[config.mk]
export PLATFORM = ihp-sg13g2
export DESIGN_NAME = router_switch_allocator
export DESIGN_NICKNAME = d
export VERILOG_FILES = /design/src/rtl/router_switch_allocator_pkg.sv /design/src/rtl/router_switch_allocator_rr_arbiter.sv /design/src/rtl/router_switch_allocator.sv
export SDC_FILE = /design/constraint.sdc
export NUM_CORES = 1
export LEC_CHECK = 0
export BUFFER_PORTS_ARGS = -buffer_cell sg13g2_buf_2
export CAP_MARGIN = 15
export CELL_PAD_IN_SITES_DETAIL_PLACEMENT = 0
export CELL_PAD_IN_SITES_GLOBAL_PLACEMENT = 1
export CORE_UTILIZATION = 39
export CTS_CLUSTER_DIAMETER = 40
export DETAILED_ROUTE_END_ITERATION = 16
export GPL_TIMING_DRIVEN = 1
export PLACE_DENSITY = 0.72
export SYNTH_ARGS = -nofsm -noshare
export SYNTH_HDL_FRONTEND = slang
export SYNTH_HIERARCHICAL = 1
export SYNTH_SLANG_ARGS = --single-unit
export TNS_END_PERCENT = 30
[constraint.sdc]
create_clock -name clk -period 3.1 [get_ports clk]
set_clock_uncertainty 0.05 [all_clocks]
set_input_delay 0.93 -clock clk [delete_from_list [all_inputs] [get_ports clk]]
set_output_delay 0.93 -clock clk [all_outputs]
set_load 0.005 [all_outputs]
[src/rtl/router_switch_allocator_pkg.sv]
// Shared definitions for the XY-router switch allocator: port encoding,
// default sizing, flit field positions and the per-output FSM states.
package router_switch_allocator_pkg;

    localparam int DEF_NUM_PORTS = 5;
    localparam int DEF_SEL_W     = 3;

    localparam logic [2:0] PORT_N = 3'd0;
    localparam logic [2:0] PORT_S = 3'd1;
    localparam logic [2:0] PORT_E = 3'd2;
    localparam logic [2:0] PORT_W = 3'd3;
    localparam logic [2:0] PORT_L = 3'd4;

    // Destination coordinates inside a head flit, consumed by XY route compute.
    localparam int FLIT_DEST_X_HI = 9;
    localparam int FLIT_DEST_X_LO = 5;
    localparam int FLIT_DEST_Y_HI = 4;
    localparam int FLIT_DEST_Y_LO = 0;

    typedef enum logic {
        ST_IDLE   = 1'b0,
        ST_LOCKED = 1'b1
    } out_state_e;

endpackage

[src/rtl/router_switch_allocator_rr_arbiter.sv]
// Round-robin arbiter: picks the first request at or after ptr, cyclically,
// and returns it both one-hot and as an index.
module router_switch_allocator_rr_arbiter
    import router_switch_allocator_pkg::*;
#(
    parameter int NUM_PORTS = DEF_NUM_PORTS,
    parameter int SEL_W     = DEF_SEL_W
) (
    input  logic [NUM_PORTS-1:0] req,
    input  logic [SEL_W-1:0]     ptr,
    output logic [NUM_PORTS-1:0] grant,
    output logic [SEL_W-1:0]     grant_idx
);

    int   idx;
    logic found;

    always_comb begin
        grant     = '0;
        grant_idx = '0;
        found     = 1'b0;
        idx       = 0;
        for (int k = 0; k < NUM_PORTS; k++) begin
            idx = (int'(ptr) + k) % NUM_PORTS;
            if (!found && req[idx]) begin
                found      = 1'b1;
                grant[idx] = 1'b1;
                grant_idx  = SEL_W'(idx);
            end
        end
    end

endmodule

[src/rtl/router_switch_allocator.sv]
// Packet-level switch allocator: one round-robin arbiter and IDLE/LOCKED FSM
// per output, holding the crossbar path until the tail flit transfers.
module router_switch_allocator
    import router_switch_allocator_pkg::*;
#(
    parameter int NUM_PORTS = DEF_NUM_PORTS,
    parameter int SEL_W     = DEF_SEL_W
) (
    input  logic                       clk,
    input  logic                       rst_n,
    input  logic [NUM_PORTS-1:0]       in_valid,
    input  logic [NUM_PORTS*SEL_W-1:0] in_dest_port,
    input  logic [NUM_PORTS-1:0]       in_tail,
    output logic [NUM_PORTS-1:0]       in_ready,
    output logic [NUM_PORTS-1:0]       out_valid,
    output logic [NUM_PORTS*SEL_W-1:0] out_sel,
    input  logic [NUM_PORTS-1:0]       out_ready,
    output logic [NUM_PORTS-1:0]       out_busy,
    output logic                       err_bad_port
);

    function automatic logic [SEL_W-1:0] wrap_inc(input logic [SEL_W-1:0] p);
        if (int'(p) >= NUM_PORTS - 1) return '0;
        return p + 1'b1;
    endfunction

    logic [SEL_W-1:0]     dest  [NUM_PORTS];
    logic [SEL_W-1:0]     owner [NUM_PORTS];
    logic [NUM_PORTS-1:0] locked;
    logic [NUM_PORTS-1:0] owns_any;
    logic [NUM_PORTS-1:0] bad_req;

    // An owning input's destination field is ignored, so it never raises an error.
    for (genvar i = 0; i < NUM_PORTS; i++) begin : g_in
        assign dest[i]    = in_dest_port[i*SEL_W +: SEL_W];
        assign bad_req[i] = in_valid[i] && !owns_any[i] && (int'(dest[i]) >= NUM_PORTS);
    end

    always_comb begin
        owns_any = '0;
        for (int o = 0; o < NUM_PORTS; o++) begin
            if (locked[o]) owns_any[owner[o]] = 1'b1;
        end
    end

    assign err_bad_port = rst_n && (|bad_req);

    for (genvar o = 0; o < NUM_PORTS; o++) begin : g_out
        out_state_e           state;
        logic [SEL_W-1:0]     owner_q;
        logic [SEL_W-1:0]     ptr_q;
        logic [SEL_W-1:0]     grant_idx;
        logic [NUM_PORTS-1:0] req;
        logic [NUM_PORTS-1:0] grant;
        logic                 tail_xfer;

        for (genvar i = 0; i < NUM_PORTS; i++) begin : g_req
            assign req[i] = in_valid[i] && !owns_any[i] && (dest[i] == SEL_W'(o));
        end

        router_switch_allocator_rr_arbiter #(
            .NUM_PORTS (NUM_PORTS),
            .SEL_W     (SEL_W)
        ) u_arb (
            .req       (req),
            .ptr       (ptr_q),
            .grant     (grant),
            .grant_idx (grant_idx)
        );

        assign tail_xfer = in_valid[owner_q] && out_ready[o] && in_tail[owner_q];

        always_ff @(posedge clk or negedge rst_n) begin
            if (!rst_n) begin
                state   <= ST_IDLE;
                owner_q <= '0;
                ptr_q   <= '0;
            end else begin
                case (state)
                    ST_IDLE: begin
                        if (|grant) begin
                            owner_q <= grant_idx;
                            state   <= ST_LOCKED;
                        end
                    end
                    ST_LOCKED: begin
                        if (tail_xfer) begin
                            state <= ST_IDLE;
                            ptr_q <= wrap_inc(owner_q);
                        end
                    end
                    default: state <= ST_IDLE;
                endcase
            end
        end

        assign owner[o]  = owner_q;
        assign locked[o] = (state == ST_LOCKED);
    end

    // Crossbar selects and handshakes are decoded from the lock state so an
    // asynchronous reset clears them in the same cycle.
    always_comb begin
        in_ready  = '0;
        out_valid = '0;
        out_sel   = '0;
        for (int o = 0; o < NUM_PORTS; o++) begin
            if (locked[o]) begin
                out_valid[o]                = in_valid[owner[o]];
                out_sel[o*SEL_W +: SEL_W]   = owner[o];
                if (out_ready[o] && in_valid[owner[o]]) in_ready[owner[o]] = 1'b1;
            end
        end
    end

    assign out_busy = locked;

endmodule
==> run_results.csv, run 1 <==
group,metric,value,unit
floorplanning,rows,47,
power,power_density,347,nW/um^2
routing,wl_metal4,1780,um
routing,firstDrtPassIters,5,
logic_synthesis,netlist.area_leader.share,13.2,%
logic_synthesis,syn_area_per_cell,11.6,um^2
worst_setup_path,start_kind,"input pin",
worst_hold_path,min_path_type,"flop to flop",
clocking,clk_latency,180,ps
sta,worst_slew_margin_rel,86.0,%
worst_setup_path,worstPathRequired,3110,ps
final_layout,stdcell_count,1438,
sta,drv_fanout,0,
worst_setup_path,cp_cell_sequence,"buf_8 -> buf_1 -> nand2_1 -> a221oi_1 -> and3_1 -> nor2b_1 -> buf_2 -> buf_2 -> nor2_1 -> a221oi_1 -> a21o_1 -> buf_1 -> a221oi_1 -> a22oi_1 -> o21ai_1 -> nor4_2 -> nor2b_2 -> nor2_2 -> mux2_1",
floorplanning,die_area,47300,um^2
final_layout,multi_input_area,9950,um^2
logic_synthesis,ys_seq_elements,35,
routing,drt-initial-drc-count,615,
placement,finalWeightedCongestion,0.503,
sta,fin_ws,20.6,ps
sta,slew_violations,0,
sta,fmax,325,MHz
global_route,grt_max_degree,9,
sta,worst_pin_slew,352,ps
placement,post-place-cells,1384,
placement,pre_cts_slack,-228,ps
sta,finalSetupViolations,0,
global_route,grt_pass1_vias,8834,
final_layout,n_fill_cell,2092,
global_route,grt.total_usage,9.31,%
routing,wl_metal3,15700,um
worst_setup_path,cp_max_fo,5,
final_layout,fin_nets,1467,
worst_setup_path,slowest_delay,190,ps
routing,wl,35100,um
final_layout,seqCellArea,1710,um^2
run_status,status,"completed",
clocking,cts_tree,"built",
floorplanning,core_area,32300,um^2
floorplanning,nWellTaps,0,
clocking,cts_num_sinks,35,
clocking,clockBufferDepth,2,
logic_synthesis,synthTopCellsByArea,"dfrbpq_1, mux2_1, a22oi_1, nor2_1, nand3_1",
final_layout,syn2layout_area_growth,18.7,%
sta,post-route-min-period,3080,ps
logic_synthesis,synth_cells,1117,
placement,dpl_cell_area,14600,um^2
floorplanning,start_util,40.2,%
worst_setup_path,cpMostUsedCell,"a221oi_1",
floorplanning,boundaryPins,63,
global_route,grt_first_pass_wirelength,53800,um
global_route,gr-total-overflow,0,
worst_setup_path,cpMaxStageDelayCell,"a21o_1",
clocking,cts_buffers,9,
logic_synthesis,synthesis.nets,1149,
worst_setup_path,critPathCaptureType,"flop",
run,cap_violations,0,
routing,post_drt_wl_per_cell,24.4,um
sta,rsz0062_at_grt,"yes",
final_layout,postLayoutCellArea,15400,um^2
final_layout,layout-drive-gt1-share,12.9,%
global_route,antenna_found_initial,0,
worst_setup_path,critPathKind,"input pin to flop",
sta,hold_viol,0,
clocking,cts-htree-levels,3,
power,vdd_drop_max,0.00580,V
routing,vias_per_cell,6.44,
clocking,path_clk_slew,30,ps
floorplanning,die_w,218,um
worst_setup_path,cp.arrival,3090,ps
placement,dp_hpwl,28300,um
logic_synthesis,yosys.cell_types.count,37,
floorplanning,die-height,218,um
power,p_leak,1.11,uW
sta,post-route-period-util,99.3,%
placement,io_buffer_count,62,
logic_synthesis,yosys_warnings,8,
routing,ant_nets,0,
routing,drc,0,
logic_synthesis,synth_area_leader_cell,"dfrbpq_1",
final_layout,diodes,0,
logic_synthesis,ys_seq_area_share,13.2,%
routing,vias,9254,
clocking,root_buffer,"buf_8",
routing,wl_metal2,17600,um
logic_synthesis,mappedNetlistArea,13000,um^2
-- cells in the mapped netlist --
cell and number:
nor3_2 4, or4_1 6, mux4_1 3, nand4_1 41
dfrbpq_1 35, nand2_1 78, nand3_1 70, a21o_1 13
nor2b_1 54, a22oi_1 89, inv_1 48, nor2_2 7
and3_1 15, nor3_1 34, a221oi_1 20, and4_1 15
nand2b_2 5, buf_2 31, and2_1 59, mux2_2 1
xnor2_1 18, or3_1 2, or2_1 10, buf_1 18
nor2_1 93, nand2_2 1, nand2b_1 53, buf_4 30
buf_8 17, a21oi_1 62, nor4_1 12, and3_2 1
a21o_2 4, nand3b_1 23, nor2b_2 13, mux2_1 62
o21ai_1 70
-- layout by cell type, fill, tap and decap left out, types with 4 or more instances in the layout --
master / instances
buf_8: 13
nand3_1: 70
nor3_2: 10
a221oi_1: 20
buf_2: 94
a21oi_1: 62
nand3b_1: 23
or4_1: 6
a21o_2: 4
xnor2_1: 18
nor2b_1: 46
mux2_1: 59
nor2_1: 86
or2_1: 10
nand4_1: 41
nor4_2: 5
nor4_1: 7
nand2b_1: 53
and4_1: 15
nand2b_2: 5
nand2_2: 6
a22oi_1: 89
nor2_2: 14
nand2_1: 73
a21o_1: 13
buf_4: 4
nor2b_2: 21
buf_1: 299
and2_1: 58
inv_1: 53
mux2_2: 4
and3_1: 14
o21ai_1: 70
dfrbpq_1: 35
nor3_1: 28
-- sequential cells by signal, summed over array words and instances, names as in the netlist --
register       cells
g_out.owner_q     15
g_out.ptr_q       15
g_out.state        5
-- cells by family (layout without fill, tap and decap cells) --
group	count (synthesis)	in the layout	synth area share, %
muxes	66	66	9.69
DFF	35	35	13.2
and+or+nand+nor	596	596	42.9
xor gates and xnor gates	18	18	2.01
buffers and inverters	144	465	11.6
AOI/OAI and AO/OA	258	258	20.6
-- worst max-delay path: cells and delay by family --
family          cells  cell delay (ps)
compound gates      6              820
simple gates        7              750
buf+inv             5              440
mux                 1              140
-- layout make-up --
type                       count  share of cell area, %
multi-input combinational    938                   64.5
clock inverter                 5                  0.176
clock buffer                   9                   1.38
inverter                      48                   1.69
timing repair buffer         403                   21.2
sequential                    35                   11.1
-- layer usage --
metal | GRT usage, % | part of all wire [%] | up-vias
Metal5 | 0 | 0 | -
Metal4 | 0 | 5.1 | 0
Metal1 | - | - | 4663
Metal2 | 23.0 | 50 | 4243
Metal3 | 15.0 | 45 | 348
-- power breakdown --
part	total, uW	switching, uW	internal (uW)
Combinational	4080	2190	1900
Sequential	916	120	796
Clock	357	139	218
-- stage by stage --
step | TNS [ps] | util (%) | power [uW] | hold WS (ps)
floorplan | -251 | - | 3720 | 246
global placement | -1960 | 45.1 | 4670 | 281
detailed placement | -2930 | 45.1 | 4660 | 271
CTS | 0 | 45.9 | 5050 | 288
global route | -796 | 47.8 | 5740 | 306
finish | 0 | 47.8 | 5350 | 286
-- worst paths after layout --
check | cells past startpoint | from | to | slack (ps)
setup / recovery | 19 | in_valid[2] | g_out[4].owner_q[0] | 20
hold / removal | 1 | g_out[2].ptr_q[2] | g_out[2].ptr_q[2] | 290
setup reg to reg | 19 | g_out[2].owner_q[1] | g_out[4].owner_q[0] | 310
hold reg to reg | 1 | g_out[2].ptr_q[2] | g_out[2].ptr_q[2] | 290
max in group asynchronous | 3 | rst_n | g_out[0].owner_q[2] | 1460
min in group asynchronous | 1 | rst_n | g_out[3].state | 960
-- what timing repair did --
action | 4_1_cts | 5_1_grt
hold buffers | 0 | 0
pin swaps | 0 | 48
setup buffers | 0 | 40
resized for setup | 3 | 51
endpoints found under the setup margin | 5 | 24
No activity file was read; power rests on OpenSTA's default activity.
==> run 2, diff against run 1 <==
- ABC_AREA: not set -> 1
- PLACE_DENSITY: 0.72 -> 0.76
==> run 2 against run 1 <==
First-iteration DRC count fell by 17%; via count fell by 3.5%; clock power fell by 3%; sequential share of layout area rose by 1.2 points; wire length fell by 3.8%; power fell by 21%; largest cell class unchanged; largest power group unchanged.
==> run_results.csv, run 2 <==
group,metric,value,unit
worst_setup_path,critPathKind,"input pin to output pin",
power,p_comb_share,71.6,%
routing,vias_per_cell,5.91,
sta,drv_fanout,0,
final_layout,fin_nets,1539,
worst_hold_path,min_path_type,"flop to flop",
routing,wl_metal4,1640,um
power,clkPwrFrac,8.2,%
logic_synthesis,yosys.cell_types.count,34,
global_route,metal2_usage,23.8,%
clocking,clk_latency,180,ps
logic_synthesis,syn_area_per_cell,9.44,um^2
sta,post-route-period-util,97.4,%
logic_synthesis,yosys-top-cells-count,"nand2_1, nor2_1, nand3_1, inv_1, nand4_1",
logic_synthesis,yosysMostFrequentCell,"nand2_1",
power,vdd_drop_max,0.00865,V
placement,io_buffer_count,62,
power,p_seq_share,20.2,%
clocking,cts-htree-levels,3,
floorplanning,core_area,30800,um^2
sta,worst_slew_margin_rel,87.5,%
power,finalPower,4250,uW
floorplanning,start_util,39.9,%
final_layout,diodes,0,
final_layout,n_fill_cell,2167,
worst_setup_path,cp_max_fo,7,
power,power_density,306,nW/um^2
clocking,clockBufferDepth,2,
power,switching_share,51.9,%
worst_setup_path,start_kind,"input pin",
routing,ant_nets,0,
logic_synthesis,synth_area_leader_cell,"nand2_1",
routing,vias,8929,
power,p_switching,2210,uW
floorplanning,rows,46,
worst_setup_path,path_buf_inv,4,
global_route,gr-total-overflow,0,
worst_setup_path,cp.arrival,2040,ps
power,p_leak,1.07,uW
placement,post-place-cells,1490,
final_layout,syn2layout_area_growth,13.0,%
run_status,status,"completed",
global_route,grt_pass1_vias,8631,
routing,drc,0,
final_layout,multi_input_area,9070,um^2
sta,worst_pin_slew,313,ps
logic_synthesis,synthTopCellsByArea,"nand2_1, nand3_1, dfrbpq_1, nor2_1, inv_1",
global_route,grt_first_pass_wirelength,52700,um
global_route,grt.total_usage,9.85,%
routing,post_drt_wl_per_cell,22.4,um
logic_synthesis,netlist.area_leader.share,20.3,%
floorplanning,nWellTaps,0,
sta,fmax,331,MHz
clocking,path_clk_slew,30,ps
sta,rsz0062_at_grt,"yes",
placement,dp_hpwl,28800,um
floorplanning,die_area,45100,um^2
routing,firstDrtPassIters,4,
final_layout,final_cell_mix,"nand2_1, nor2_1, nand3_1, inv_1, buf_1",
global_route,top_usage_layer,"Metal2",
worst_setup_path,cp_cell_sequence,"buf_2 -> buf_1 -> inv_2 -> nand2_1 -> nand3_1 -> nand3_1 -> and2_1 -> nand2_1 -> nand2_1 -> nor2_1 -> nand2_1 -> buf_2",
final_layout,seqCellArea,1710,um^2
routing,wl,33800,um
global_route,gr-usage-metal4,0.323,%
final_layout,layout-drive-gt1-share,14.0,%
global_route,use_metal3,16.1,%
clocking,cts_tree,"built",
worst_setup_path,cpMaxStageDelayCell,"and2_1",
clocking,ctsHoldBuffers,0,
logic_synthesis,synthesis.nets,1332,
logic_synthesis,ys_seq_area_share,14.0,%
logic_synthesis,synthFlopType,"dfrbpq_1",
final_layout,mostFrequentLayoutCell,"nand2_1",
power,p_int,2040,uW
floorplanning,boundaryPins,63,
worst_setup_path,crit_family,"simple AND/OR/NAND/NOR gates",
run,cap_violations,0,
worst_setup_path,cpMostUsedCell,"nand2_1",
clocking,cts_buffers,9,
final_layout,stdcell_count,1510,
logic_synthesis,mappedNetlistArea,12300,um^2
worst_setup_path,worstPathRequired,2120,ps
sta,finalSetupViolations,0,
worst_setup_path,critPathCaptureType,"output pin",
clocking,cts_num_sinks,35,
logic_synthesis,synth_cells,1300,
routing,drt-initial-drc-count,509,
routing,wl_metal3,15100,um
routing,wl_metal2,17000,um
logic_synthesis,yosys_warnings,8,
sta,slew_violations,0,
sta,hold_viol,0,
global_route,grt_max_degree,9,
sta,post-route-min-period,3020,ps
worst_setup_path,slowest_delay,200,ps
floorplanning,die_w,212,um
logic_synthesis,ys_seq_elements,35,
floorplanning,die-height,212,um
clocking,root_buffer,"buf_8",
global_route,antenna_found_initial,0,
placement,finalWeightedCongestion,0.528,
final_layout,top_regs,"g_out.owner_q x15, g_out.ptr_q x15, g_out.state x5",
run 2: changes by cell type in the layout (fill, tap and decap cells not counted), moves of 41 or more:
cell	previous run	this run
buf_1	299	144
nand3_1	70	195
nor2_1	86	199
nand2_2	6	47
inv_1	53	158
mux2_1	59	3
a22oi_1	89	7
o21ai_1	70	24
nand2_1	73	338
and2_1	58	7
run 2: final timing paths:
| check | start | to | slack [ps] | depth (start not counted) |
|---|---|---|---|---|
| setup / recovery | in_valid[3] | in_ready[0] | 80 | 12 |
| hold / removal | g_out[2].ptr_q[2] | g_out[2].ptr_q[2] | 240 | 2 |
| setup reg to reg | g_out[0].owner_q[2] | g_out[0].owner_q[2] | 380 | 24 |
| hold reg to reg | g_out[2].ptr_q[2] | g_out[2].ptr_q[2] | 240 | 2 |
| max in group asynchronous | rst_n | g_out[3].owner_q[1] | 1030 | 5 |
| min in group asynchronous | rst_n | g_out[0].ptr_q[1] | 1140 | 2 |
run 2: worst reg2reg max path: cells and delay by family (launching register included):
| family | cells | stage delay [ps] |
|---|---|---|
| flops | 1 | 230 |
| simple gates | 18 | 1680 |
| mux | 1 | 170 |
| buf+inv | 5 | 460 |
run 2: what timing repair did:
item / CTS / global route
endpoints found under the hold margin: 0 / 0
endpoints found under the setup margin: 1 / 21
pin swaps: 0 / 3
resized for setup: 1 / 19
setup buffers: 0 / 6
run 2: final cells by class:
cell class                      count  share of cell area [%]
Multi-Input combinational cell   1057                    65.4
Timing Repair Buffer              228                    13.1
Sequential cell                    35                    12.4
Inverter                          176                    7.41
Clock buffer                        9                    1.53
Clock inverter                      5                   0.196
run 2: cell families after synthesis:
kind of cell,count (synthesis),synth area share (%)
AO/OA/AOI/OAI,83,6.53
XOR/XNOR,2,0.237
buffers and inverters,208,12.9
flip-flops,35,14.0
multiplexers,3,0.443
AND/OR/NAND/NOR,969,65.9
run 2: power groups by stage:
stage               clock network (uW)  logic, uW  registers [uW]
global route                       371       3410             872
finish                             348       3050             857
detailed placement                   0       2960             861
floorplan                            0       2040             816
CTS                                351       2980             856
global placement                     0       2950             862
run 2: routing by layer:
layer	part of all wire, %	vias to the layer above
Metal5	0.024	-
Metal1	-	4636
Metal2	50	4046
Metal4	4.9	2
Metal3	45	245
run 2: through the flow:
| step | hold WS (ps) | TNS, ps | util (%) | worst slack [ps] | area [um^2] |
|---|---|---|---|---|---|
| 2_1_floorplan | 235 | 0 | - | 329 | 12300 |
| 3_3_place_gp | 226 | -265 | 43.8 | -72.4 | 13500 |
| 3_5_place_dp | 231 | -604 | 43.8 | -98.2 | 13500 |
| 4_1_cts | 238 | 0 | 44.6 | 29.8 | 13700 |
| 5_1_grt | 260 | -6.31 | 45.1 | -3.14 | 13900 |
| 6_report | 240 | 0 | 45.1 | 81.2 | 13900 |
==> run 3, diff against run 2 <==
- CTS_CLUSTER_DIAMETER: 40 -> not set
- GPL_TIMING_DRIVEN: 1 -> 0
- SKIP_CTS_REPAIR_TIMING: not set -> 1
==> run 3 against run 2 <==
Maximum frequency down 0.42%; sequential power fell by 2.6%; register-to-register slack got worse by 240 ps; combinational power up 4%; die area did not move; core utilization grew 1.5 points; largest cell class unchanged; setup slack worse by 13 ps; cell count down 2.3%.
==> run_results.csv, run 3 (synthesized netlist as in run 2, its figures left out) <==
group,metric,value,unit
worst_setup_path,critPathCaptureType,"flop",
worst_setup_path,worst_r2r_path_depth,28,
final_layout,top_regs,"g_out.owner_q x15, g_out.ptr_q x15, g_out.state x5",
routing,wl_metal4,1740,um
final_layout,fin_nets,1504,
clocking,cts-htree-levels,3,
worst_hold_path,min_path_type,"flop to flop",
global_route,grt_max_degree,9,
final_layout,stdcell_count,1475,
sta,post-route-min-period,3030,ps
final_layout,postLayoutCellArea,14300,um^2
final_layout,diodes,0,
routing,wl_metal2,17400,um
floorplanning,rows,46,
routing,ant_nets,0,
sta,worst_slew_margin_rel,87.5,%
worst_setup_path,critPathKind,"input pin to flop",
clocking,root_buffer,"buf_8",
worst_setup_path,cp_max_fo,6,
floorplanning,nWellTaps,0,
sta,hold_viol,0,
global_route,grt_pass1_vias,8108,
sta,finalSetupViolations,0,
sta,slew_violations,0,
clocking,cts_tree,"built",
global_route,gr-total-overflow,0,
floorplanning,core_area,30800,um^2
routing,firstDrtPassIters,4,
final_layout,final_cell_mix,"nand2_1, nand3_1, nor2_1, inv_1, buf_1",
worst_setup_path,start_kind,"input pin",
routing,wl_metal3,14900,um
placement,dpl_cell_area,13000,um^2
placement,post-place-cells,1384,
sta,worst_pin_slew,314,ps
final_layout,layout-drive-gt1-share,19.5,%
floorplanning,boundaryPins,63,
run_status,status,"completed",
routing,wl,34100,um
global_route,grt_first_pass_wirelength,50800,um
floorplanning,die_area,45100,um^2
floorplanning,die-height,212,um
routing,drt-initial-drc-count,570,
worst_hold_path,min_from,"g_out[0].ptr_q[2]",
clocking,clk_latency,170,ps
sta,fin_ws,68.3,ps
routing,vias,8841,
routing,vias_per_cell,5.99,
final_layout,multi_input_area,9350,um^2
clocking,cts_buffers,9,
placement,io_buffer_count,62,
worst_setup_path,worstReg2RegStart,"g_out[3].owner_q[0]",
placement,pre_cts_slack,-773,ps
floorplanning,start_util,39.9,%
worst_setup_path,r2r-end,"g_out[2].owner_q[1]",
worst_hold_path,hold_end,"g_out[0].ptr_q[2]",
sta,drv_fanout,0,
clocking,cts_num_sinks,35,
power,power_density,305,nW/um^2
placement,dp_hpwl,27700,um
routing,drc,0,
power,vdd_drop_max,0.0170,V
run,cap_violations,0,
worst_setup_path,worstPathRequired,3100,ps
clocking,path_clk_slew,30,ps
final_layout,n_fill_cell,2074,
placement,finalWeightedCongestion,0.484,
floorplanning,die_w,212,um
sta,fmax,330,MHz
power,p_leak,1.07,uW
sta,hold_slack,261,ps
worst_setup_path,cp.arrival,3030,ps
final_layout,mostFrequentLayoutCell,"nand2_1",
sta,post-route-period-util,97.8,%
worst_hold_path,hold_depth,2,
global_route,grt.total_usage,9.55,%
clocking,clockBufferDepth,2,
routing,post_drt_wl_per_cell,23.1,um
final_layout,seqCellArea,1710,um^2
global_route,antenna_found_initial,0,
final_layout,syn2layout_area_growth,16.9,%
worst_setup_path,r2r_slack,140,ps
[run 3: worst max-delay path, stage by stage]
cell     delay [ps]
buf_8            60
nand2_2          50
nor2_2          110
nand2_2         120
buf_2           110
nor4_2          170
inv_2            90
a21oi_2          90
a21oi_2          70
nand2_2          70
buf_8            80
nand2_2          40
nand3_1         110
buf_1           100
buf_1            70
buf_1            70
buf_1            70
buf_1            60
buf_1            60
buf_1            70
buf_1            70
nor2_1           30
nor2_1           80
nand3_1         110
nor2_1           80
a21oi_1          40
[run 3: worst max-delay path by stage]
stage                 from                  end  depth (start not counted)
6_report       in_valid[3]  g_out[2].owner_q[1]                         26
5_1_grt        in_valid[3]  g_out[2].owner_q[1]                         26
4_1_cts        in_valid[3]  g_out[4].owner_q[2]                         21
3_5_place_dp   in_valid[3]  g_out[4].owner_q[1]                         21
3_3_place_gp   in_valid[3]  g_out[4].owner_q[1]                         21
2_1_floorplan  in_valid[0]  g_out[2].owner_q[0]                         18
[run 3: final cells by class]
cell class	instances	share of cell area, %
timing repair buffer	161	9.98
sequential	35	11.9
clock buffer	9	1.48
inverter	176	7.37
multi-input combinational	1057	65.2
buffer	32	3.86
clock inverter	5	0.190
[run 3: through the flow]
step	TNS, ps	util [%]	power (uW)
final	0	46.6	4370
after global routing	-238	46.6	4750
after global placement	-7650	41.7	3610
after detailed placement	-9880	42.2	3650
after floorplan	0	-	2860
after CTS	-6040	43.0	4030
[run 3: routing by layer]
| metal | global-route usage, % | vias to the layer above | part of all wire (%) |
|---|---|---|---|
| Metal3 | 15.5 | 279 | 44 |
| Metal1 | - | 4569 | - |
| Metal4 | 0.0392 | 2 | 5.1 |
| Metal5 | 0 | - | 0.018 |
| Metal2 | 23.4 | 3991 | 51 |
[run 3: where the power goes]
part | switching, uW | internal, uW
Combinational | 1990 | 1190
Sequential | 82.5 | 753
Clock | 142 | 218
Total | 2210 | 2160
